Note: the PDK is modified. The flow below ran on IHP SG13G2 with a modified .lib file, in which the cells' delays, pin capacitances and power were randomly rescaled. The results are therefore not those of the original IHP SG13G2. The other PDK files (.lef, .gds, wire RC) are unchanged.

==> src/rtl/div_iter_pkg.sv <==
// Shared M-extension divider definitions: op and state encodings plus constants.
package div_iter_pkg;

   // Bit 0 selects unsigned, bit 1 selects remainder
   typedef enum logic [1:0] {
      DIV  = 2'b00,
      DIVU = 2'b01,
      REM  = 2'b10,
      REMU = 2'b11
   } div_op_t;

   typedef enum logic [1:0] {
      IDLE = 2'b00,
      CALC = 2'b01,
      FIX  = 2'b10,
      DONE = 2'b11
   } div_state_t;

   localparam int          DIV_ITERS     = 32;
   localparam logic [31:0] DIV_BY_ZERO_Q = 32'hFFFF_FFFF;

endpackage

==> src/rtl/div_iter_step.sv <==
// One restoring radix-2 division step, purely combinational.
module div_step #(
   parameter int W = 32
) (
   input  logic [W:0]   rem_i,
   input  logic [W-1:0] divisor_i,
   input  logic         dividend_bit_i,
   output logic [W:0]   rem_o,
   output logic         q_bit_o
);

   logic [W+1:0] shifted;
   logic [W+1:0] diff;

   // Shift in the next dividend bit, trial-subtract, restore on borrow
   always_comb begin
      shifted = {rem_i, dividend_bit_i};
      diff    = shifted - {2'b00, divisor_i};
      q_bit_o = ~diff[W+1];
      rem_o   = diff[W+1] ? shifted[W:0] : diff[W:0];
   end

endmodule

==> src/rtl/div_iter.sv <==
// Iterative 32-bit divider (DIV/DIVU/REM/REMU), one quotient bit per cycle.
// The dividend magnitude is shifted out of quo_q MSB-first while quotient
// bits shift in at the LSB, so one register serves both roles.
module div_iter
   import div_iter_pkg::*;
#(
   parameter int XLEN = 32
) (
   input  logic            clk,
   input  logic            rst_n,
   input  logic            start,
   input  logic            kill,
   input  logic [1:0]      div_op,
   input  logic [XLEN-1:0] rs1,
   input  logic [XLEN-1:0] rs2,
   output logic            ready,
   output logic            busy,
   output logic            result_vld,
   output logic [XLEN-1:0] result
);

   localparam int CNT_W = $clog2(DIV_ITERS);

   div_state_t      state_q, state_d;
   logic [CNT_W-1:0] cnt_q, cnt_d;
   logic [XLEN:0]   rem_q, rem_d;
   logic [XLEN-1:0] quo_q, quo_d;
   logic [XLEN-1:0] dvsr_q, dvsr_d;
   logic            qneg_q, qneg_d;
   logic            rneg_q, rneg_d;
   logic            rem_sel_q, rem_sel_d;
   logic [XLEN-1:0] result_q, result_d;

   logic [XLEN:0]   step_rem;
   logic            step_qbit;
   logic            is_signed;
   logic            ovf;

   div_step #(.W(XLEN)) u_step (
      .rem_i          (rem_q),
      .divisor_i      (dvsr_q),
      .dividend_bit_i (quo_q[XLEN-1]),
      .rem_o          (step_rem),
      .q_bit_o        (step_qbit)
   );

   assign is_signed = ~div_op[0];
   assign ovf       = is_signed && (rs1 == {1'b1, {(XLEN-1){1'b0}}}) && (rs2 == '1);

   // Next-state and datapath update; kill overrides everything below
   always_comb begin
      state_d   = state_q;
      cnt_d     = cnt_q;
      rem_d     = rem_q;
      quo_d     = quo_q;
      dvsr_d    = dvsr_q;
      qneg_d    = qneg_q;
      rneg_d    = rneg_q;
      rem_sel_d = rem_sel_q;
      result_d  = result_q;
      case (state_q)
         IDLE: begin
            if (start && !kill) begin
               if (rs2 == '0) begin
                  // Divide by zero: all-ones quotient, dividend as remainder
                  result_d = div_op[1] ? rs1 : DIV_BY_ZERO_Q;
                  state_d  = DONE;
               end else if (ovf) begin
                  result_d = div_op[1] ? '0 : rs1;
                  state_d  = DONE;
               end else begin
                  quo_d     = (is_signed && rs1[XLEN-1]) ? -rs1 : rs1;
                  dvsr_d    = (is_signed && rs2[XLEN-1]) ? -rs2 : rs2;
                  rem_d     = '0;
                  qneg_d    = is_signed & (rs1[XLEN-1] ^ rs2[XLEN-1]);
                  rneg_d    = is_signed & rs1[XLEN-1];
                  rem_sel_d = div_op[1];
                  cnt_d     = CNT_W'(DIV_ITERS - 1);
                  state_d   = CALC;
               end
            end
         end
         CALC: begin
            rem_d = step_rem;
            quo_d = {quo_q[XLEN-2:0], step_qbit};
            if (cnt_q == '0) state_d = FIX;
            else             cnt_d   = cnt_q - 1'b1;
         end
         FIX: begin
            if (rem_sel_q) result_d = rneg_q ? -rem_q[XLEN-1:0] : rem_q[XLEN-1:0];
            else           result_d = qneg_q ? -quo_q : quo_q;
            state_d = DONE;
         end
         DONE: state_d = IDLE;
         default: state_d = IDLE;
      endcase
      if (kill) begin
         state_d  = IDLE;
         result_d = result_q;
      end
   end

   // State and datapath registers
   always_ff @(posedge clk or negedge rst_n) begin
      if (!rst_n) begin
         state_q   <= IDLE;
         cnt_q     <= '0;
         rem_q     <= '0;
         quo_q     <= '0;
         dvsr_q    <= '0;
         qneg_q    <= 1'b0;
         rneg_q    <= 1'b0;
         rem_sel_q <= 1'b0;
         result_q  <= '0;
      end else begin
         state_q   <= state_d;
         cnt_q     <= cnt_d;
         rem_q     <= rem_d;
         quo_q     <= quo_d;
         dvsr_q    <= dvsr_d;
         qneg_q    <= qneg_d;
         rneg_q    <= rneg_d;
         rem_sel_q <= rem_sel_d;
         result_q  <= result_d;
      end
   end

   assign ready      = (state_q == IDLE);
   assign busy       = (state_q == CALC) || (state_q == FIX);
   assign result_vld = (state_q == DONE);
   assign result     = result_q;

endmodule

==> config.mk <==
export PLATFORM = ihp-sg13g2
export DESIGN_NAME = div_iter
export DESIGN_NICKNAME = d
export VERILOG_FILES = /design/src/rtl/div_iter_pkg.sv /design/src/rtl/div_iter_step.sv /design/src/rtl/div_iter.sv
export SDC_FILE = /design/constraint.sdc
export NUM_CORES = 1
export LEC_CHECK = 0
export BUFFER_PORTS_ARGS = -buffer_cell sg13g2_buf_1
export CAP_MARGIN = 20
export CELL_PAD_IN_SITES_DETAIL_PLACEMENT = 0
export CELL_PAD_IN_SITES_GLOBAL_PLACEMENT = 1
export CORE_UTILIZATION = 52
export CTS_CLUSTER_DIAMETER = 30
export DETAILED_ROUTE_END_ITERATION = 12
export GPL_ROUTABILITY_DRIVEN = 1
export LIB_FILES = /design/modified/sg13g2_stdcell_typ_1p20V_25C.lib
export PLACE_DENSITY = 0.89
export SYNTH_ARGS = -nofsm -noshare
export SYNTH_HDL_FRONTEND = slang
export SYNTH_HIERARCHICAL = 1
export SYNTH_SLANG_ARGS = --single-unit
==> constraint.sdc <==
create_clock -name clk -period 4.6 [get_ports clk]
set_clock_uncertainty 0.05 [all_clocks]
set_input_delay 0.69 -clock clk [delete_from_list [all_inputs] [get_ports clk]]
set_output_delay 0.69 -clock clk [all_outputs]
set_load 0.01 [all_outputs]
==> ihp-sg13g2_excerpts/config.mk <==
# Some lines of ihp-sg13g2/config.mk
# A value set with ?= is a default, which the design's own settings replace.
export DONT_USE_CELLS += \
sg13g2_lgcp_1 \
sg13g2_sighold \
sg13g2_slgcp_1 \
sg13g2_dfrbp_2
export MIN_ROUTING_LAYER    ?= Metal2
export MAX_ROUTING_LAYER    ?= Metal5
==> ihp-sg13g2_excerpts/tech.lef <==
# Some lines of ihp-sg13g2/lef/sg13g2_tech.lef
LAYER Metal1
  TYPE ROUTING ;
  DIRECTION HORIZONTAL ;
  PITCH 0.42 ;
  WIDTH 0.16 ;
END Metal1
LAYER Metal2
  TYPE ROUTING ;
  DIRECTION VERTICAL ;
  PITCH 0.48 ;
  WIDTH 0.20 ;
END Metal2
LAYER Metal3
  TYPE ROUTING ;
  DIRECTION HORIZONTAL ;
  PITCH 0.42 ;
  WIDTH 0.20 ;
END Metal3
LAYER Metal4
  TYPE ROUTING ;
  DIRECTION VERTICAL ;
  PITCH 0.48 ;
  WIDTH 0.20 ;
END Metal4
LAYER Metal5
  TYPE ROUTING ;
  DIRECTION HORIZONTAL ;
  PITCH 0.42 ;
  WIDTH 0.20 ;
END Metal5
# Some lines of ihp-sg13g2/lef/sg13g2_stdcell.lef
SITE CoreSite
  CLASS CORE ;
  SIZE 0.48 BY 3.78 ;
END CoreSite
==> ihp-sg13g2_excerpts/setRC.tcl <==
# Some lines of ihp-sg13g2/setRC.tcl
# Resistance in kohm and capacitance in pF, per um of wire. Final timing uses extracted values instead.
set_layer_rc -layer Metal2 -resistance 2.53519E-03 -capacitance 1.69121E-04
set_layer_rc -layer Metal3 -resistance 1.54329E-03 -capacitance 1.82832E-04
set_layer_rc -layer Metal4 -resistance 6.31424E-04 -capacitance 1.66454E-04
set_layer_rc -layer Metal5 -resistance 6.84051E-04 -capacitance 8.57431E-05
set_wire_rc -signal -resistance 2.07259E-03 -capacitance 1.73072E-04
set_wire_rc -clock -resistance 2.48603E-03 -capacitance 1.44812E-04
==> ihp-sg13g2_excerpts/modified/cells.lib <==
/* modified .lib (not the original values) */
/* Excerpt of the modified library that the flow read. Cells: for some kinds of gate, the type with
   the most instances after synthesis of the first run. Some cells of the worst setup path after
   layout of the first run are included. Delay tables are given for some arcs of that path, cut to
   the rows and columns near its slews and loads. Of an arc's conditions, only those that set its
   delay on the path are kept. Further tables are examples, with their first few index points only.
   Other cells, attributes and tables are omitted. */
/* /design/modified/sg13g2_stdcell_typ_1p20V_25C.lib (modified) */
library (sg13g2_stdcell_typ_1p20V_25C) {
  delay_model : table_lookup;
  capacitive_load_unit (1,pf);
  leakage_power_unit : "1pW";
  time_unit : "1ns";
  voltage_unit : "1V";
  nom_voltage : 1.2;
  power_lut_template (POWER_7x7ds1) {
    variable_1 : input_transition_time;
    variable_2 : total_output_net_capacitance;
  }
  lu_table_template (TIMING_DELAY_7x7ds1) {
    variable_1 : input_net_transition;
    variable_2 : total_output_net_capacitance;
  }
  power_lut_template (passive_POWER_7x1ds1) {
    variable_1 : input_transition_time;
  }
  cell (sg13g2_a21oi_1) {
    area : 9.072;
    cell_leakage_power : 274.745;
    pin (Y) {
      direction : "output";
      function : "!((A1*A2)+B1)";
    }
    pin (A1) {
      direction : "input";
      capacitance : 0.00244128;
    }
    pin (A2) {
      direction : "input";
      capacitance : 0.00247009;
    }
    pin (B1) {
      direction : "input";
      capacitance : 0.00233141;
    }
  }
  cell (sg13g2_a221oi_1) {
    area : 14.5152;
    pin (Y) {
      direction : "output";
      function : "!((A1*A2)+(B1*B2)+C1)";
      timing () {
        related_pin : "B2";
        timing_sense : negative_unate;
        timing_type : combinational;
        when : "(A1 * !A2 * B1 * !C1)";
        cell_fall (TIMING_DELAY_7x7ds1) {
          index_1 ("0.0186, 0.0966");
          index_2 ("0.001, 0.0234");
          values ( \
            "0.0384128, 0.111309", \
            "0.0616052, 0.140232" \
          );
        }
      }
    }
    pin (A1) {
      direction : "input";
      capacitance : 0.00240291;
    }
    pin (A2) {
      direction : "input";
      capacitance : 0.002432;
    }
    pin (B1) {
      direction : "input";
      capacitance : 0.00236887;
    }
    pin (B2) {
      direction : "input";
      capacitance : 0.00244668;
    }
    pin (C1) {
      direction : "input";
      capacitance : 0.00231328;
    }
  }
  cell (sg13g2_and2_1) {
    area : 9.072;
    cell_leakage_power : 305.494;
    pin (X) {
      direction : "output";
      function : "(A*B)";
    }
    pin (A) {
      direction : "input";
      capacitance : 0.00279682;
    }
    pin (B) {
      direction : "input";
      capacitance : 0.00278973;
    }
  }
  cell (sg13g2_and3_2) {
    area : 12.7008;
    pin (X) {
      direction : "output";
      function : "(A*B*C)";
      timing () {
        related_pin : "A";
        timing_sense : positive_unate;
        timing_type : combinational;
        cell_fall (TIMING_DELAY_7x7ds1) {
          index_1 ("0.0966, 0.174");
          index_2 ("0.001, 0.0468");
          values ( \
            "0.084051, 0.133924", \
            "0.10414, 0.155907" \
          );
        }
      }
    }
    pin (A) {
      direction : "input";
      capacitance : 0.00280991;
    }
    pin (B) {
      direction : "input";
      capacitance : 0.00277636;
    }
    pin (C) {
      direction : "input";
      capacitance : 0.00278062;
    }
  }
  cell (sg13g2_buf_1) {
    area : 7.2576;
    cell_leakage_power : 205.19;
    pin (X) {
      direction : "output";
      function : "A";
      timing () {
        related_pin : "A";
        timing_sense : positive_unate;
        timing_type : combinational;
        cell_rise (TIMING_DELAY_7x7ds1) {
          index_1 ("0.0186, 0.0966, 0.174, 0.3294");
          index_2 ("0.001, 0.0234, 0.039");
          values ( \
            "0.0328026, 0.0761079, 0.104868", \
            "0.054763, 0.0984905, 0.127298", \
            "0.0685001, 0.112714, 0.141466", \
            "0.0877193, 0.133785, 0.162483" \
          );
        }
      }
    }
    pin (A) {
      direction : "input";
      capacitance : 0.00230866;
    }
  }
  cell (sg13g2_dfrbpq_1) {
    area : 48.9888;
    cell_leakage_power : 1051.66;
    pin (Q) {
      direction : "output";
      function : "IQ";
      timing () {
        related_pin : "CLK";
        timing_sense : non_unate;
        timing_type : rising_edge;
        cell_rise (TIMING_DELAY_7x7ds1) {
          index_1 ("0.0186, 0.0966, 0.174");
          index_2 ("0.0234, 0.039, 0.0648");
          values ( \
            "0.152874, 0.182762, 0.232352", \
            "0.179194, 0.209162, 0.258506", \
            "0.196822, 0.226783, 0.276119" \
          );
        }
      }
    }
    pin (CLK) {
      direction : "input";
      capacitance : 0.00213265;
      internal_power () {
        rise_power (passive_POWER_7x1ds1) {
          index_1 ("0.0186, 0.0966");
          values ( \
            "0.00695948, 0.00671611" \
          );
        }
      }
    }
    pin (D) {
      direction : "input";
      capacitance : 0.00109311;
    }
    pin (RESET_B) {
      direction : "input";
      capacitance : 0.00391673;
    }
    ff (IQ,IQN) {
      clear : "RESET_B'";
      clocked_on : "CLK";
      next_state : "D";
    }
  }
  cell (sg13g2_inv_1) {
    area : 5.4432;
    cell_leakage_power : 87.5744;
    pin (Y) {
      direction : "output";
      function : "!(A)";
      timing () {
        related_pin : "A";
        timing_sense : negative_unate;
        timing_type : combinational;
        cell_fall (TIMING_DELAY_7x7ds1) {
          index_1 ("0.0186, 0.0966");
          index_2 ("0.001, 0.0234, 0.039");
          values ( \
            "0.0176966, 0.0642119, 0.0948811", \
            "0.0353189, 0.104886, 0.138379" \
          );
        }
      }
    }
    pin (A) {
      direction : "input";
      capacitance : 0.0030395;
    }
  }
  cell (sg13g2_mux2_1) {
    area : 18.144;
    cell_leakage_power : 729.163;
    pin (X) {
      direction : "output";
      function : "(!S*A0)+(S*A1)";
      timing () {
        related_pin : "A0";
        timing_sense : positive_unate;
        timing_type : combinational;
        cell_rise (TIMING_DELAY_7x7ds1) {
          index_1 ("0.0186, 0.0966");
          index_2 ("0.001, 0.0234, 0.039");
          values ( \
            "0.0419918, 0.0795274, 0.103121", \
            "0.0608677, 0.0985802, 0.122225" \
          );
        }
      }
    }
    pin (A0) {
      direction : "input";
      capacitance : 0.00208541;
    }
    pin (A1) {
      direction : "input";
      capacitance : 0.00216346;
    }
    pin (S) {
      direction : "input";
      capacitance : 0.00378773;
    }
  }
  cell (sg13g2_nand2b_1) {
    area : 9.072;
    pin (Y) {
      direction : "output";
      function : "!(!A_N*B)";
      timing () {
        related_pin : "A_N";
        timing_sense : positive_unate;
        timing_type : combinational;
        cell_rise (TIMING_DELAY_7x7ds1) {
          index_1 ("0.0966, 0.174");
          index_2 ("0.001, 0.0234, 0.039");
          values ( \
            "0.0521191, 0.0924058, 0.119068", \
            "0.0649498, 0.105605, 0.132225" \
          );
        }
      }
    }
    pin (A_N) {
      direction : "input";
      capacitance : 0.00215249;
    }
    pin (B) {
      direction : "input";
      capacitance : 0.00290436;
    }
  }
  cell (sg13g2_nand3_1) {
    area : 9.072;
    cell_leakage_power : 212.731;
    pin (Y) {
      direction : "output";
      function : "!(A*B*C)";
    }
    pin (A) {
      direction : "input";
      capacitance : 0.00276458;
    }
    pin (B) {
      direction : "input";
      capacitance : 0.00288911;
    }
    pin (C) {
      direction : "input";
      capacitance : 0.00286;
    }
  }
  cell (sg13g2_nor2_1) {
    area : 7.2576;
    cell_leakage_power : 122.727;
    pin (Y) {
      direction : "output";
      function : "!(A+B)";
    }
    pin (A) {
      direction : "input";
      capacitance : 0.00288865;
    }
    pin (B) {
      direction : "input";
      capacitance : 0.00277311;
    }
  }
  cell (sg13g2_nor3_1) {
    area : 9.072;
    pin (Y) {
      direction : "output";
      function : "!(A+B+C)";
      timing () {
        related_pin : "B";
        timing_sense : negative_unate;
        timing_type : combinational;
        cell_rise (TIMING_DELAY_7x7ds1) {
          index_1 ("0.0186, 0.0966, 0.174");
          index_2 ("0.001, 0.0234");
          values ( \
            "0.0556365, 0.210729", \
            "0.0752567, 0.233137", \
            "0.0876899, 0.253604" \
          );
        }
      }
    }
    pin (A) {
      direction : "input";
      capacitance : 0.00286043;
    }
    pin (B) {
      direction : "input";
      capacitance : 0.00287115;
    }
    pin (C) {
      direction : "input";
      capacitance : 0.00275382;
    }
  }
  cell (sg13g2_o21ai_1) {
    area : 9.072;
    cell_leakage_power : 179.829;
    pin (Y) {
      direction : "output";
      function : "!((A1+A2)*B1)";
      timing () {
        related_pin : "A1";
        timing_sense : negative_unate;
        timing_type : combinational;
        cell_rise (TIMING_DELAY_7x7ds1) {
          index_1 ("0.0186, 0.0966");
          index_2 ("0.001, 0.0234");
          values ( \
            "0.0521364, 0.174429", \
            "0.0743717, 0.199705" \
          );
        }
      }
      internal_power () {
        related_pin : "B1";
        rise_power (POWER_7x7ds1) {
          index_1 ("0.0186, 0.0966");
          index_2 ("0.001, 0.0234, 0.039");
          values ( \
            "0.00131187, 0.00170969, 0.00170378", \
            "0.00119306, 0.00152686, 0.00155704" \
          );
        }
      }
    }
    pin (A1) {
      direction : "input";
      capacitance : 0.00296696;
    }
    pin (A2) {
      direction : "input";
      capacitance : 0.00293973;
    }
    pin (B1) {
      direction : "input";
      capacitance : 0.00282447;
    }
  }
  cell (sg13g2_or2_1) {
    area : 9.072;
    cell_leakage_power : 256.216;
    pin (X) {
      direction : "output";
      function : "(A+B)";
    }
    pin (A) {
      direction : "input";
      capacitance : 0.00274031;
    }
    pin (B) {
      direction : "input";
      capacitance : 0.0025498;
    }
  }
  cell (sg13g2_or4_2) {
    area : 16.3296;
    pin (X) {
      direction : "output";
      function : "(A+B+C+D)";
      timing () {
        related_pin : "A";
        timing_sense : positive_unate;
        timing_type : combinational;
        cell_fall (TIMING_DELAY_7x7ds1) {
          index_1 ("0.0966, 0.174, 0.3294");
          index_2 ("0.001, 0.0468");
          values ( \
            "0.157308, 0.221443", \
            "0.169215, 0.233554", \
            "0.188037, 0.25329" \
          );
        }
      }
    }
    pin (A) {
      direction : "input";
      capacitance : 0.00285039;
    }
    pin (B) {
      direction : "input";
      capacitance : 0.00276959;
    }
    pin (C) {
      direction : "input";
      capacitance : 0.00273449;
    }
    pin (D) {
      direction : "input";
      capacitance : 0.00263965;
    }
  }
  cell (sg13g2_xnor2_1) {
    area : 14.5152;
    cell_leakage_power : 323.313;
    pin (Y) {
      direction : "output";
      function : "!(A^B)";
      timing () {
        related_pin : "B";
        timing_sense : non_unate;
        timing_type : combinational;
        cell_rise (TIMING_DELAY_7x7ds1) {
          index_1 ("0.0186, 0.0966");
          index_2 ("0.001, 0.0234, 0.039");
          values ( \
            "0.0263984, 0.100918, 0.15133", \
            "0.0422459, 0.121085, 0.17166" \
          );
        }
      }
      internal_power () {
        related_pin : "B";
        rise_power (POWER_7x7ds1) {
          index_1 ("0.0186, 0.0966, 0.174");
          index_2 ("0.001, 0.0234");
          values ( \
            "0.00620463, 0.00617885", \
            "0.00594163, 0.00606459", \
            "0.00594598, 0.00607547" \
          );
        }
      }
    }
    pin (A) {
      direction : "input";
      capacitance : 0.00607153;
    }
    pin (B) {
      direction : "input";
      capacitance : 0.00549537;
    }
  }
}
Results with the modified .lib:
Cells and area after synthesis of the first run, for the excerpt's cell types --
Cells by type:
- o21ai_1 | count 156, total area 1415.2 um2
- nor2_1 | count 146, total area 1059.6 um2
- xnor2_1 | count 143, total area 2075.7 um2
- nand3_1 | count 142, total area 1288.2 um2
- dfrbpq_1 | count 139, total area 6809.4 um2
- a21oi_1 | count 139, total area 1261.0 um2
- inv_1 | count 106, total area 577.0 um2
- buf_1 | count 75, total area 544.3 um2
- a221oi_1 | count 46, total area 667.7 um2
- nor3_1 | count 46, total area 417.3 um2
- nand2b_1 | count 44, total area 399.2 um2
- and2_1 | count 18, total area 163.3 um2
- mux2_1 | count 16, total area 290.3 um2
- or2_1 | count 16, total area 145.2 um2
- or4_2 | count 2, total area 32.7 um2
- and3_2 | count 1, total area 12.7 um2
- types not in the excerpt (24) | count 373, total area 4239.7 um2
- all cells | count 1608, total area 21398.5 um2

Cell delays on the worst setup path of the routed design of the first run --
Loads are pin plus wire capacitance. Wire resistance can move a delay away from a plain table lookup.
Start of the path: path kind reg2reg, clock arrival at the launching flip-flop 0.2257 ns
Arcs:
- dfrbpq_1 | pins CLK to Q, edge in and out rise to rise, input wire delay 0.0000 ns, input slew 0.0132 ns, fanout 5, load capacitance 0.0496 pF, arc delay 0.2008 ns
- nand2b_1 | pins A_N to Y, edge in and out rise to rise, input wire delay 0.0014 ns, input slew 0.1420 ns, fanout 2, load capacitance 0.0082 pF, arc delay 0.0726 ns
- a221oi_1 | pins B2 to Y, edge in and out rise to fall, input wire delay 0.0000 ns, input slew 0.0301 ns, fanout 3, load capacitance 0.0146 pF, arc delay 0.0865 ns
- nor3_1 | pins B to Y, edge in and out fall to rise, input wire delay 0.0003 ns, input slew 0.0974 ns, fanout 2, load capacitance 0.0139 pF, arc delay 0.1663 ns
- o21ai_1 | pins A1 to Y, edge in and out rise to fall, input wire delay 0.0002 ns, input slew 0.1610 ns, fanout 2, load capacitance 0.0184 pF, arc delay 0.1370 ns
- and3_2 | pins A to X, edge in and out fall to fall, input wire delay 0.0005 ns, input slew 0.1059 ns, fanout 3, load capacitance 0.0182 pF, arc delay 0.1052 ns
- a221oi_1 | pins A1 to Y, edge in and out fall to rise, input wire delay 0.0002 ns, input slew 0.0332 ns, fanout 5, load capacitance 0.0196 pF, arc delay 0.2148 ns
- a221oi_1 | pins A2 to Y, edge in and out rise to fall, input wire delay 0.0004 ns, input slew 0.2313 ns, fanout 2, load capacitance 0.0106 pF, arc delay 0.1366 ns
- or4_2 | pins A to X, edge in and out fall to fall, input wire delay 0.0001 ns, input slew 0.0977 ns, fanout 4, load capacitance 0.0195 pF, arc delay 0.1832 ns
- o21ai_1 | pins A1 to Y, edge in and out fall to rise, input wire delay 0.0002 ns, input slew 0.0474 ns, fanout 2, load capacitance 0.0107 pF, arc delay 0.1136 ns
- buf_1 | pins A to X, edge in and out rise to rise, input wire delay 0.0001 ns, input slew 0.1091 ns, fanout 8, load capacitance 0.0311 pF, arc delay 0.1148 ns
- buf_1 | pins A to X, edge in and out rise to rise, input wire delay 0.0006 ns, input slew 0.0877 ns, fanout 5, load capacitance 0.0221 pF, arc delay 0.0933 ns
- buf_1 | pins A to X, edge in and out rise to rise, input wire delay 0.0002 ns, input slew 0.0645 ns, fanout 6, load capacitance 0.0216 pF, arc delay 0.0857 ns
- buf_1 | pins A to X, edge in and out rise to rise, input wire delay 0.0002 ns, input slew 0.0630 ns, fanout 8, load capacitance 0.0347 pF, arc delay 0.1095 ns
- nand3_1 | pins B to Y, edge in and out rise to fall, input wire delay 0.0005 ns, input slew 0.0971 ns, fanout 1, load capacitance 0.0068 pF, arc delay 0.0713 ns
- xnor2_1 | pins B to Y, edge in and out fall to rise, input wire delay 0.0000 ns, input slew 0.0535 ns, fanout 1, load capacitance 0.0040 pF, arc delay 0.0437 ns
- inv_1 | pins A to Y, edge in and out rise to fall, input wire delay 0.0000 ns, input slew 0.0396 ns, fanout 1, load capacitance 0.0048 pF, arc delay 0.0314 ns
- o21ai_1 | pins A1 to Y, edge in and out fall to rise, input wire delay 0.0000 ns, input slew 0.0218 ns, fanout 1, load capacitance 0.0013 pF, arc delay 0.0546 ns
End of the path: arrival 2.2518 ns, data required time 4.6945 ns, slack 2.4427 ns

Results with the modified .lib:
==> report_table.html, run 1 <==
<table>
<tr><th>Metric</th><th>Value</th></tr>
<tr><th colspan="2">Place</th></tr>
<tr><td>DP HPWL</td><td>39200 um</td></tr>
<tr><td>Global placement routability congestion</td><td>0.536</td></tr>
<tr><td>Pre-CTS setup slack</td><td>2.38 ns</td></tr>
<tr><td>PortBufs</td><td>104</td></tr>
<tr><th colspan="2">Routing</th></tr>
<tr><td>Number of design-rule violations left by the first detailed-router iteration</td><td>870</td></tr>
<tr><td>Count of unresolved DRC violations after routing</td><td>0</td></tr>
<tr><td>Metal4 wirelength from detailed routing</td><td>2950 um</td></tr>
<tr><td>Detailed Routing Iterations Pass 1</td><td>5</td></tr>
<tr><td>Routed Wire Length</td><td>48700 um</td></tr>
<tr><td>Drt wl/cell</td><td>27.3 um</td></tr>
<tr><td>Final antenna-violating net count</td><td>0</td></tr>
<tr><td>Wire length on Metal3</td><td>22300 um</td></tr>
<tr><td>Vias/cell</td><td>6.72</td></tr>
<tr><td>Total routed wire length on the Metal2 layer</td><td>23400 um</td></tr>
<tr><td>Vias</td><td>11975</td></tr>
<tr><th colspan="2">Cells and area</th></tr>
<tr><td>Syn-to-layout area delta</td><td>9.58%</td></tr>
<tr><td>Total inserted antenna cells</td><td>0</td></tr>
<tr><td>Final cell utilization of the core</td><td>57.8%</td></tr>
<tr><td>Nets@finish</td><td>1844</td></tr>
<tr><td>Proportion of layout cells with a drive suffix above 1</td><td>4.54%</td></tr>
<tr><th colspan="2">CTS</th></tr>
<tr><td>Post-CTS Hold Fix Bufs</td><td>0</td></tr>
<tr><td>Number of clock buffers inserted by TritonCTS</td><td>49</td></tr>
<tr><td>CTS root buf</td><td>buf_8</td></tr>
<tr><td>Sink Count</td><td>139</td></tr>
<tr><td>Clk pin slew, worst setup/hold paths</td><td>0.01 ns</td></tr>
<tr><td>Post-CTS Setup Inserts</td><td>0</td></tr>
<tr><td># resized after CTS</td><td>0</td></tr>
<tr><td>H-tree level count</td><td>5</td></tr>
<tr><td>TritonCTS clock tree</td><td>built</td></tr>
<tr><td>Insertion delay of the later-clocked pin in the worst-skew pair</td><td>0.23 ns</td></tr>
<tr><td>Worst-case clock buffer depth</td><td>3</td></tr>
<tr><th colspan="2">Synthesis</th></tr>
<tr><td>Top post-synthesis cells by count</td><td>o21ai_1 (156), nor2_1 (146), xnor2_1 (143)</td></tr>
<tr><td>Synthesized cell area</td><td>21400 sq um</td></tr>
<tr><td>Share of the synthesized area in the top cell type</td><td>31.8%</td></tr>
<tr><td>Seq/Total Area, Yosys</td><td>31.8%</td></tr>
<tr><td>Number of synthesized register bits</td><td>139</td></tr>
<tr><td>Gate count after technology mapping</td><td>1608</td></tr>
<tr><td>Leading area contributor after synthesis</td><td>dfrbpq_1</td></tr>
<tr><td>Top cells by area in the synthesized netlist</td><td>dfrbpq_1 (32%), xnor2_1 (9.7%), o21ai_1 (6.6%)</td></tr>
<tr><td>Post-Synthesis Mean Instance Area</td><td>13.3 sq um</td></tr>
<tr><td>Net count after synthesis</td><td>1678</td></tr>
<tr><td>Netlist cell types</td><td>40</td></tr>
<tr><td>Cell with the most instances after synthesis</td><td>o21ai_1</td></tr>
<tr><td>Count of yosys warnings during synthesis</td><td>4</td></tr>
<tr><td>Most common flop cell mapped by yosys</td><td>dfrbpq_1</td></tr>
<tr><th colspan="2">Power and ir drop</th></tr>
<tr><td>Total power divided by cell area</td><td>128 nW/um^2</td></tr>
<tr><td>Maximum VDD drop</td><td>2.72 mV</td></tr>
<tr><td>Static power due to leakage</td><td>2420 nW</td></tr>
<tr><th colspan="2">Timing</th></tr>
<tr><td>Setup WS post-layout</td><td>2.44 ns</td></tr>
<tr><td>Least-Margin Pin Slew</td><td>0.274 ns</td></tr>
<tr><td>Number of max-fanout violations in the final report</td><td>1</td></tr>
<tr><td>RSZ-0062 raised after global routing</td><td>no</td></tr>
<tr><td>Headroom to the max-slew limit</td><td>89.1%</td></tr>
<tr><td>Tmin final</td><td>2.16 ns</td></tr>
<tr><td>Final setup violation count</td><td>0</td></tr>
<tr><td>Final Hold Violating Endpoints</td><td>0</td></tr>
<tr><td>Max Freq</td><td>464 MHz</td></tr>
<tr><td>Final worst path period share</td><td>46.9%</td></tr>
<tr><td>Number of max-slew violations in the final report</td><td>0</td></tr>
<tr><td>Sum of negative setup slack</td><td>0 ns</td></tr>
<tr><th colspan="2">Run status</th></tr>
<tr><td>Outcome</td><td>finished with violations</td></tr>
<tr><td>Violated checks</td><td>fanout limit</td></tr>
<tr><th colspan="2">Worst setup path</th></tr>
<tr><td>Worst path required time</td><td>4.69 ns</td></tr>
<tr><td>Crit start category</td><td>flip-flop</td></tr>
<tr><td>Critical path data arrival time</td><td>2.25 ns</td></tr>
<tr><td>Worst-path fanout max</td><td>8</td></tr>
<tr><td>Category of the most critical setup path</td><td>flip-flop to flip-flop</td></tr>
<tr><td>Endpoint kind of the worst setup timing path</td><td>flip-flop</td></tr>
<tr><th colspan="2">Global route</th></tr>
<tr><td>Largest net degree at the start of global routing</td><td>17</td></tr>
<tr><td>Leftover overflow at the end of global routing</td><td>0</td></tr>
<tr><td>Global-route wire length before repair</td><td>76300 um</td></tr>
<tr><td>Initial antenna violation count</td><td>0</td></tr>
<tr><td>GRT Total Usage</td><td>11.2%</td></tr>
<tr><td>Number of global-route vias before repair</td><td>11545</td></tr>
<tr><th colspan="2">Worst hold path</th></tr>
<tr><td>Worst min-delay path category</td><td>flip-flop to flip-flop</td></tr>
<tr><th colspan="2">Floorplan</th></tr>
<tr><td>DIE AREA</td><td>56600 sq um</td></tr>
<tr><td>Placement Rows</td><td>53</td></tr>
<tr><td>Width of the chip</td><td>238 um</td></tr>
<tr><td>Boundary pin count</td><td>105</td></tr>
<tr><td>Height of the die</td><td>238 um</td></tr>
<tr><td>Well Taps</td><td>0</td></tr>
<tr><td>Initial core utilization</td><td>52.7%</td></tr>
<tr><td>Core region area</td><td>40600 sq um</td></tr>
<tr><th colspan="2">Run</th></tr>
<tr><td>Reported max-cap violation count</td><td>0</td></tr>
</table>
## per-stage QoR
stage               instances  power (mW)  hold WS [ns]  cell area (sq um)
detailed placement       1723        2.02         0.132              21900
floorplan                1608        1.79         0.128              21400
global route             1783        3.19         0.143              23400
CTS                      1783        3.00         0.135              23400
finish                   1783        3.01         0.134              23400
global placement         1723        2.00         0.129              21900
## layout make-up
| cell class | instances | area [sq um] |
|---|---|---|
| clock buffers | 60 | 1580 |
| repair buffers | 243 | 1760 |
| inverters | 107 | 584 |
| fillers | 2281 | 17100 |
| multi-input cells | 1234 | 12700 |
| flip-flops and latches | 139 | 6810 |
## cell usage in the layout (no fill, tap or decap), drive strengths merged, types with 18 or more instances in the layout
master	synthesis	final
o21ai	156	156
inv	107	107
a221oi	46	46
and2	18	18
nor2	149	149
xor2	38	38
dfrbpq	139	139
nand2	115	115
nand3	142	142
a21oi	142	142
buf	128	303
nand2b	45	45
nor4	36	36
nor3	48	48
nand4	27	27
nor2b	26	26
xnor2	143	143
## per-layer routing
metal   track usage, %  part of all wire, %  vias to the layer above
Metal1               -                    -                     5991
Metal2            27.2                   48                     5517
Metal3            18.2                   46                      456
Metal4           0.495                  6.1                       11
Metal5               0                 0.19                        -
## logic make-up (layout without fill, tap and decap cells)
| family | count (synthesis) | after routing | share of synthesized area, % |
|---|---|---|---|
| muxes | 16 | 16 | 1.36 |
| buffers and inverters | 235 | 410 | 8.79 |
| DFF | 139 | 139 | 31.8 |
| AOI/OAI and AO/OA | 374 | 374 | 17.5 |
| xor gates and xnor gates | 181 | 181 | 12.3 |
| and+or+nand+nor | 663 | 663 | 28.3 |
## where the power goes
group | switching (mW) | internal [mW] | total [mW]
clock network | 0.429 | 0.547 | 0.979
logic | 0.485 | 0.260 | 0.745
registers | 0.135 | 1.15 | 1.29
total | 1.05 | 1.96 | 3.01
## critical path, cell delays in order (launching register included)
cell	delay, ns
dfrbpq_1	0.20
nand2b_1	0.07
a221oi_1	0.09
nor3_1	0.17
o21ai_1	0.14
and3_2	0.11
a221oi_1	0.21
a221oi_1	0.14
or4_2	0.18
o21ai_1	0.11
buf_1	0.11
buf_1	0.09
buf_1	0.09
buf_1	0.11
nand3_1	0.07
xnor2_1	0.04
inv_1	0.03
o21ai_1	0.05
## sequential cells by signal (all words and copies together), names as in the netlist
name / count
state_q: 2
cnt_q: 5
rem_q: 33
rneg_q: 1
result: 32
dvsr_q: 32
quo_q: 32
rem_sel_q: 1
qneg_q: 1
## path summary, 6_finish.rpt
path	slack (ns)	start	to	depth (start not counted)
max in group asynchronous	3.12	rst_n	quo_q[7]$_DFFE_PN0P_	7
worst min-delay path	0.13	result[14]$_DFFE_PN0P_	result[14]$_DFFE_PN0P_	2
min in group asynchronous	0.59	rst_n	result[25]$_DFFE_PN0P_	1
worst min register to register	0.13	result[14]$_DFFE_PN0P_	result[14]$_DFFE_PN0P_	2
worst max register to register	2.44	quo_q[31]$_DFFE_PN0P_	rem_q[1]$_DFFE_PN0P_	17
worst max-delay path	2.44	quo_q[31]$_DFFE_PN0P_	rem_q[1]$_DFFE_PN0P_	17
Note: power is estimated with default switching activity, not from simulation.
==> run 2, diff against run 1 <==
CORE_UTILIZATION = 48   (was 52)
PLACE_DENSITY = 0.83   (was 0.89)
clock period = 2 ns   (was 4.6 ns; I/O delays follow)
Results with the modified .lib:
==> report_table.html, run 2 (synthesized netlist as in run 1, its figures left out) <==
<table>
<tr><th>Metric</th><th>Value</th></tr>
<tr><th colspan="2">Run status</th></tr>
<tr><td>Outcome</td><td>finished with violations</td></tr>
<tr><td>Violated checks</td><td>fanout limit</td></tr>
<tr><th colspan="2">Timing</th></tr>
<tr><td>Tmin final</td><td>1.80 ns</td></tr>
<tr><td>Final worst path period share</td><td>90.2%</td></tr>
<tr><td>Least-Margin Pin Slew</td><td>0.292 ns</td></tr>
<tr><td>Headroom to the max-slew limit</td><td>88.4%</td></tr>
<tr><td>Minimum hold slack</td><td>0.134 ns</td></tr>
<tr><td>Number of max-slew violations in the final report</td><td>0</td></tr>
<tr><td>RSZ-0062 raised after global routing</td><td>no</td></tr>
<tr><td>Number of max-fanout violations in the final report</td><td>1</td></tr>
<tr><td>Final setup violation count</td><td>0</td></tr>
<tr><td>Sum of negative setup slack</td><td>0 ns</td></tr>
<tr><td>Final Hold Violating Endpoints</td><td>0</td></tr>
<tr><td>Max Freq</td><td>554 MHz</td></tr>
<tr><th colspan="2">Routing</th></tr>
<tr><td>Detailed Routing Iterations Pass 1</td><td>4</td></tr>
<tr><td>Drt wl/cell</td><td>28.1 um</td></tr>
<tr><td>Final antenna-violating net count</td><td>0</td></tr>
<tr><td>Count of unresolved DRC violations after routing</td><td>0</td></tr>
<tr><td>Vias/cell</td><td>6.61</td></tr>
<tr><td>Number of design-rule violations left by the first detailed-router iteration</td><td>857</td></tr>
<tr><td>Routed Wire Length</td><td>50700 um</td></tr>
<tr><td>Vias</td><td>11920</td></tr>
<tr><th colspan="2">Worst setup path</th></tr>
<tr><td>Category of the most critical setup path</td><td>flip-flop to flip-flop</td></tr>
<tr><td>Reg2reg start</td><td>quo_q[31]$_DFFE_PN0P_</td></tr>
<tr><td>Endpoint kind of the worst setup timing path</td><td>flip-flop</td></tr>
<tr><td>Top Family by Delay on Critical Path</td><td>compound AO/OA/AOI/OAI gates</td></tr>
<tr><td>Slowest stage cell on the critical path</td><td>a221oi_1</td></tr>
<tr><td>Worst-path cell chain</td><td>nand2b_1 -&gt; a221oi_1 -&gt; nor3_1 -&gt; o21ai_1 -&gt; nand4_1 -&gt; a221oi_1 -&gt; nor4_1 -&gt; nor4_2 -&gt; a21oi_1 -&gt; nor4_2 -&gt; xnor2_1 -&gt; inv_1 -&gt; o21ai_1</td></tr>
<tr><td>Critical path data arrival time</td><td>1.89 ns</td></tr>
<tr><td>Total buffers and inverters traversed by the critical path</td><td>1</td></tr>
<tr><td>Worst path required time</td><td>2.09 ns</td></tr>
<tr><td>Worst flop-to-flop path endpoint</td><td>rem_q[29]$_DFFE_PN0P_</td></tr>
<tr><td>Crit start category</td><td>flip-flop</td></tr>
<tr><td>Slowest stage delay, CP</td><td>0.27 ns</td></tr>
<tr><td>R2R Setup Slk</td><td>0.20 ns</td></tr>
<tr><td>FF-to-FF path depth</td><td>13</td></tr>
<tr><td>Worst-path fanout max</td><td>5</td></tr>
<tr><th colspan="2">Cells and area</th></tr>
<tr><td>Proportion of layout cells with a drive suffix above 1</td><td>4.88%</td></tr>
<tr><td>Non-filler cells in the finished layout</td><td>1802</td></tr>
<tr><td>Number of flip-flops in the largest register</td><td>33</td></tr>
<tr><td>Nets@finish</td><td>1863</td></tr>
<tr><td>Total inserted antenna cells</td><td>0</td></tr>
<tr><td>Commonest cells after routing, fill and taps aside</td><td>buf_1 (266), o21ai_1 (156), nor2_1 (146), xnor2_1 (143), nand3_1 (142)</td></tr>
<tr><td>Largest Register</td><td>rem_q</td></tr>
<tr><td>Syn-to-layout area delta</td><td>10.4%</td></tr>
<tr><td>Total non-filler cell area in the finished layout</td><td>23600 sq um</td></tr>
<tr><td>Commonest non-fill, non-tap cell in the layout</td><td>buf_1</td></tr>
<tr><th colspan="2">CTS</th></tr>
<tr><td># resized after CTS</td><td>0</td></tr>
<tr><td>Number of clock buffers inserted by TritonCTS</td><td>49</td></tr>
<tr><td>Insertion delay of the later-clocked pin in the worst-skew pair</td><td>0.23 ns</td></tr>
<tr><td>Sink Count</td><td>139</td></tr>
<tr><td>Worst-case clock buffer depth</td><td>3</td></tr>
<tr><td>Post-CTS Hold Fix Bufs</td><td>0</td></tr>
<tr><td>CTS root buf</td><td>buf_8</td></tr>
<tr><td>H-tree level count</td><td>5</td></tr>
<tr><td>Clk pin slew, worst setup/hold paths</td><td>0.02 ns</td></tr>
<tr><td>Post-CTS Setup Inserts</td><td>0</td></tr>
<tr><td>TritonCTS clock tree</td><td>built</td></tr>
<tr><th colspan="2">Worst hold path</th></tr>
<tr><td>Worst min-delay path category</td><td>flip-flop to flip-flop</td></tr>
<tr><td>Worst min-delay path startpoint</td><td>result[15]$_DFFE_PN0P_</td></tr>
<tr><td>Endpoint with the worst hold slack</td><td>result[15]$_DFFE_PN0P_</td></tr>
<tr><td>Cell count of the worst hold path</td><td>2</td></tr>
<tr><th colspan="2">Power and ir drop</th></tr>
<tr><td>Static power due to leakage</td><td>2800 nW</td></tr>
<tr><td>Maximum VDD drop</td><td>11.6 mV</td></tr>
<tr><td>Total power divided by cell area</td><td>295 nW/um^2</td></tr>
<tr><th colspan="2">Floorplan</th></tr>
<tr><td>Placement Rows</td><td>55</td></tr>
<tr><td>Initial core utilization</td><td>48.8%</td></tr>
<tr><td>Well Taps</td><td>0</td></tr>
<tr><td>Core region area</td><td>43800 sq um</td></tr>
<tr><td>Boundary pin count</td><td>105</td></tr>
<tr><td>Height of the die</td><td>246 um</td></tr>
<tr><td>Width of the chip</td><td>246 um</td></tr>
<tr><td>DIE AREA</td><td>60600 sq um</td></tr>
<tr><th colspan="2">Global route</th></tr>
<tr><td>Global-route wire length before repair</td><td>77700 um</td></tr>
<tr><td>Initial antenna violation count</td><td>0</td></tr>
<tr><td>Largest net degree at the start of global routing</td><td>17</td></tr>
<tr><td>Number of global-route vias before repair</td><td>11568</td></tr>
<tr><td>Leftover overflow at the end of global routing</td><td>0</td></tr>
<tr><td>GRT Total Usage</td><td>10.9%</td></tr>
<tr><th colspan="2">Place</th></tr>
<tr><td>DP HPWL</td><td>40600 um</td></tr>
<tr><td>Post-Place Cells</td><td>1741</td></tr>
<tr><td>Area of placed instances</td><td>22000 sq um</td></tr>
<tr><td>Global placement routability congestion</td><td>0.517</td></tr>
<tr><td>PortBufs</td><td>104</td></tr>
<tr><th colspan="2">Run</th></tr>
<tr><td>Reported max-cap violation count</td><td>0</td></tr>
</table>
## run 2: changes by cell type in the layout (fill, tap and decap cells not counted)
cell | before | now
buf_2 | 0 | 6
buf_8 | 33 | 34
buf_1 | 254 | 266
## run 2: tightest hold or removal path, stage by stage (launching register included)
cell	delay (ns)
dfrbpq_1	0.12
nand2_1	0.02
o21ai_1	0.03
## run 2: cell type report
class	count	area [sq um]
repair buffers	262	1930
clock buffers	60	1580
inverters	107	584
flip-flops and latches	139	6810
fillers	2587	20200
multi-input cells	1234	12700
## run 2: per-layer routing
metal	GRT usage, %	routed length, um
Metal2	26.7	25100
Metal3	17.5	23000
Metal5	0	67
Metal4	0.165	2450
## run 2: through the flow
step	power [mW]	setup WS [ns]	util, %
floorplan	4.11	0.527	-
global placement	4.62	0.260	50.3
detailed placement	4.66	0.175	50.3
CTS	6.96	0.171	53.9
global route	7.36	0.0251	53.9
finish	6.98	0.195	53.9
## run 2: worst max path at each step
stage	start	endpoint	slack, ns	depth (start not counted)
floorplan	rem_q[16]$_DFFE_PN0P_	rem_q[12]$_DFFE_PN0P_	0.53	17
global route	quo_q[31]$_DFFE_PN0P_	rem_q[29]$_DFFE_PN0P_	0.03	13
global placement	rem_q[10]$_DFFE_PN0P_	rem_q[1]$_DFFE_PN0P_	0.26	15
finish	quo_q[31]$_DFFE_PN0P_	rem_q[29]$_DFFE_PN0P_	0.20	13
CTS	rem_q[10]$_DFFE_PN0P_	rem_q[5]$_DFFE_PN0P_	0.17	15
detailed placement	rem_q[10]$_DFFE_PN0P_	rem_q[5]$_DFFE_PN0P_	0.17	15
## run 2: power breakdown
group / internal [mW] / switching [mW] / total (mW)
Clock: 1.26 / 1.02 / 2.28
Sequential: 2.65 / 0.308 / 2.96
Combinational: 0.600 / 1.14 / 1.74
Total: 4.51 / 2.46 / 6.98
==> run 3, diff against run 2 <==
SYNTH_HIERARCHICAL = not set   (was 1)
Results with the modified .lib:
==> report_table.html, run 3 <==
<table>
<tr><th>Metric</th><th>Value</th></tr>
<tr><th colspan="2">CTS</th></tr>
<tr><td>Worst-case clock buffer depth</td><td>3</td></tr>
<tr><td>CTS root buf</td><td>buf_8</td></tr>
<tr><td>Post-CTS Hold Fix Bufs</td><td>0</td></tr>
<tr><td>Number of clock buffers inserted by TritonCTS</td><td>49</td></tr>
<tr><td>Post-CTS Setup Inserts</td><td>0</td></tr>
<tr><td>Clk pin slew, worst setup/hold paths</td><td>0.02 ns</td></tr>
<tr><td>Insertion delay of the later-clocked pin in the worst-skew pair</td><td>0.23 ns</td></tr>
<tr><td>H-tree level count</td><td>5</td></tr>
<tr><td>Sink Count</td><td>139</td></tr>
<tr><td># resized after CTS</td><td>0</td></tr>
<tr><td>TritonCTS clock tree</td><td>built</td></tr>
<tr><th colspan="2">Place</th></tr>
<tr><td>DP HPWL</td><td>38000 um</td></tr>
<tr><td>Global placement routability congestion</td><td>0.533</td></tr>
<tr><td>PortBufs</td><td>104</td></tr>
<tr><td>Post-Place Cells</td><td>1768</td></tr>
<tr><td>Pre-CTS setup slack</td><td>0.00364 ns</td></tr>
<tr><th colspan="2">Power and ir drop</th></tr>
<tr><td>Maximum VDD drop</td><td>9.87 mV</td></tr>
<tr><td>Switching power summed over all nets</td><td>3.77 mW</td></tr>
<tr><td>Static power due to leakage</td><td>2960 nW</td></tr>
<tr><td>Clk network pwr share</td><td>24.7%</td></tr>
<tr><td>Switching part of the total power</td><td>41.2%</td></tr>
<tr><td>Total power of the final layout</td><td>9.14 mW</td></tr>
<tr><td>Reg power frac</td><td>37.6%</td></tr>
<tr><td>Total power divided by cell area</td><td>385 nW/um^2</td></tr>
<tr><td>Combinational Power Share</td><td>37.8%</td></tr>
<tr><td>Internal power consumption</td><td>5.37 mW</td></tr>
<tr><th colspan="2">Global route</th></tr>
<tr><td>Global-route wire length before repair</td><td>75200 um</td></tr>
<tr><td>Leftover overflow at the end of global routing</td><td>0</td></tr>
<tr><td>Number of global-route vias before repair</td><td>11370</td></tr>
<tr><td>Initial antenna violation count</td><td>0</td></tr>
<tr><td>Largest net degree at the start of global routing</td><td>17</td></tr>
<tr><td>GRT Total Usage</td><td>10.2%</td></tr>
<tr><th colspan="2">Timing</th></tr>
<tr><td>Final worst path period share</td><td>90.6%</td></tr>
<tr><td>Least-Margin Pin Slew</td><td>0.514 ns</td></tr>
<tr><td>RSZ-0062 raised after global routing</td><td>no</td></tr>
<tr><td>Tmin final</td><td>1.81 ns</td></tr>
<tr><td>Final setup violation count</td><td>0</td></tr>
<tr><td>Number of max-slew violations in the final report</td><td>0</td></tr>
<tr><td>Minimum hold slack</td><td>0.138 ns</td></tr>
<tr><td>Final Hold Violating Endpoints</td><td>0</td></tr>
<tr><td>Headroom to the max-slew limit</td><td>79.5%</td></tr>
<tr><td>Max Freq</td><td>552 MHz</td></tr>
<tr><td>Setup WS post-layout</td><td>0.187 ns</td></tr>
<tr><td>Number of max-fanout violations in the final report</td><td>1</td></tr>
<tr><td>Sum of negative setup slack</td><td>0 ns</td></tr>
<tr><th colspan="2">Routing</th></tr>
<tr><td>Wire length on Metal3</td><td>19900 um</td></tr>
<tr><td>Final antenna-violating net count</td><td>0</td></tr>
<tr><td>Vias/cell</td><td>6.36</td></tr>
<tr><td>Detailed Routing Iterations Pass 1</td><td>5</td></tr>
<tr><td>Vias</td><td>11622</td></tr>
<tr><td>Metal4 wirelength from detailed routing</td><td>1870 um</td></tr>
<tr><td>Number of design-rule violations left by the first detailed-router iteration</td><td>744</td></tr>
<tr><td>Routed Wire Length</td><td>47400 um</td></tr>
<tr><td>Drt wl/cell</td><td>25.9 um</td></tr>
<tr><td>Count of unresolved DRC violations after routing</td><td>0</td></tr>
<tr><td>Total routed wire length on the Metal2 layer</td><td>25600 um</td></tr>
<tr><th colspan="2">Floorplan</th></tr>
<tr><td>Initial core utilization</td><td>48.5%</td></tr>
<tr><td>Height of the die</td><td>249 um</td></tr>
<tr><td>DIE AREA</td><td>61800 sq um</td></tr>
<tr><td>Width of the chip</td><td>249 um</td></tr>
<tr><td>Boundary pin count</td><td>105</td></tr>
<tr><td>Well Taps</td><td>0</td></tr>
<tr><td>Core region area</td><td>45100 sq um</td></tr>
<tr><td>Placement Rows</td><td>56</td></tr>
<tr><th colspan="2">Synthesis</th></tr>
<tr><td>Number of synthesized register bits</td><td>139</td></tr>
<tr><td>Netlist cell types</td><td>39</td></tr>
<tr><td>Leading area contributor after synthesis</td><td>dfrbpq_1</td></tr>
<tr><td>Most common flop cell mapped by yosys</td><td>dfrbpq_1</td></tr>
<tr><td>Top post-synthesis cells by count</td><td>o21ai_1 (184), nor2_1 (182), buf_1 (160)</td></tr>
<tr><td>Top cells by area in the synthesized netlist</td><td>dfrbpq_1 (31%), xnor2_1 (7.8%), o21ai_1 (7.6%)</td></tr>
<tr><td>Count of yosys warnings during synthesis</td><td>1</td></tr>
<tr><td>Share of the synthesized area in the top cell type</td><td>31.1%</td></tr>
<tr><td>Gate count after technology mapping</td><td>1702</td></tr>
<tr><td>Seq/Total Area, Yosys</td><td>31.1%</td></tr>
<tr><td>Post-Synthesis Mean Instance Area</td><td>12.9 sq um</td></tr>
<tr><td>Net count after synthesis</td><td>1772</td></tr>
<tr><td>Synthesized cell area</td><td>21900 sq um</td></tr>
<tr><td>Cell with the most instances after synthesis</td><td>o21ai_1</td></tr>
<tr><th colspan="2">Cells and area</th></tr>
<tr><td>Commonest cells after routing, fill and taps aside</td><td>buf_1 (280), o21ai_1 (184), nor2_1 (182), nand2_1 (145), a21oi_1 (143)</td></tr>
<tr><td>Number of flip-flops in the largest register</td><td>33</td></tr>
<tr><td>Nets@finish</td><td>1889</td></tr>
<tr><td>FF/Latch Area</td><td>6810 sq um</td></tr>
<tr><td>Filler cell count in the final layout</td><td>2675</td></tr>
<tr><td>Multi-input logic area</td><td>12600 sq um</td></tr>
<tr><td>Syn-to-layout area delta</td><td>8.28%</td></tr>
<tr><td>Commonest non-fill, non-tap cell in the layout</td><td>buf_1</td></tr>
<tr><td>Non-filler cells in the finished layout</td><td>1828</td></tr>
<tr><td>Largest Register</td><td>rem_q</td></tr>
<tr><td>Proportion of layout cells with a drive suffix above 1</td><td>6.29%</td></tr>
<tr><td>Total inserted antenna cells</td><td>0</td></tr>
<tr><th colspan="2">Worst setup path</th></tr>
<tr><td>Critical path data arrival time</td><td>1.90 ns</td></tr>
<tr><td>Worst-path fanout max</td><td>8</td></tr>
<tr><td>Worst path required time</td><td>2.09 ns</td></tr>
<tr><td>Crit start category</td><td>flip-flop</td></tr>
<tr><td>Category of the most critical setup path</td><td>flip-flop to flip-flop</td></tr>
<tr><td>Endpoint kind of the worst setup timing path</td><td>flip-flop</td></tr>
<tr><th colspan="2">Run</th></tr>
<tr><td>Reported max-cap violation count</td><td>0</td></tr>
<tr><th colspan="2">Run status</th></tr>
<tr><td>Violated checks</td><td>fanout limit</td></tr>
<tr><td>Outcome</td><td>finished with violations</td></tr>
<tr><th colspan="2">Worst hold path</th></tr>
<tr><td>Worst min-delay path category</td><td>primary input to flip-flop</td></tr>
</table>
-- run 3: cells by family after synthesis --
logic type / synth area share (%)
and+or+nand+nor: 27.3
AOI/OAI and AO/OA: 17.6
buffers and inverters: 11.5
xor gates and xnor gates: 11.6
DFF: 31.1
muxes: 0.912
-- run 3: worst max-delay path: stages (launching register included) --
cell,delay [ns]
dfrbpq_1,0.20
xor2_1,0.08
nor4_1,0.05
and2_1,0.06
a221oi_1,0.19
and3_1,0.13
a21oi_1,0.07
a221oi_1,0.18
or3_1,0.09
nand4_1,0.14
a21o_1,0.13
buf_1,0.10
buf_1,0.11
nand4_1,0.04
xnor2_1,0.04
o21ai_1,0.08
-- run 3: metrics by stage --
step	area, sq um	utilization, %
6_report	23700	52.5
2_1_floorplan	21900	-
3_3_place_gp	22100	49.0
5_1_grt	23700	52.5
3_5_place_dp	22100	49.0
4_1_cts	23700	52.5
-- run 3: cell type report --
| class | count | share of cell area (%) |
|---|---|---|
| inverter | 76 | 1.75 |
| multi-input combinational | 1257 | 53.0 |
| timing repair buffer | 296 | 9.81 |
| sequential | 139 | 28.7 |
| clock buffer | 60 | 6.68 |
-- run 3: final timing paths --
check                                      startpoint                     end  slack (ns)  cells past startpoint
worst max-delay path            rem_q[12]$_DFFE_PN0P_    rem_q[6]$_DFFE_PN0P_        0.19                     15
worst min-delay path                             kill  state_q[1]$_DFFE_PN0P_        0.14                      2
worst max register to register  rem_q[12]$_DFFE_PN0P_    rem_q[6]$_DFFE_PN0P_        0.19                     15
worst min register to register     rneg_q$_DFFE_PN0P_      rneg_q$_DFFE_PN0P_        0.15                      2
max in group asynchronous                       rst_n   result[7]$_DFFE_PN0P_        1.14                      5
min in group asynchronous                       rst_n  result[30]$_DFFE_PN0P_        0.24                      1
-- run 3: power groups by stage --
stage | clock, mW | sequential, mW | combinational (mW)
4_1_cts | 2.27 | 3.43 | 3.42
3_5_place_dp | 0 | 3.43 | 3.38
5_1_grt | 2.41 | 3.51 | 3.88
3_3_place_gp | 0 | 3.43 | 3.29
2_1_floorplan | 0 | 3.01 | 2.85
6_report | 2.25 | 3.43 | 3.45
-- run 3: layer usage --
metal	GRT usage, %	share of wire [%]	up-vias
Metal2	26.1	54	5348
Metal5	0	0.087	-
Metal1	-	-	6028
Metal4	0.592	3.9	3
Metal3	15.4	42	243
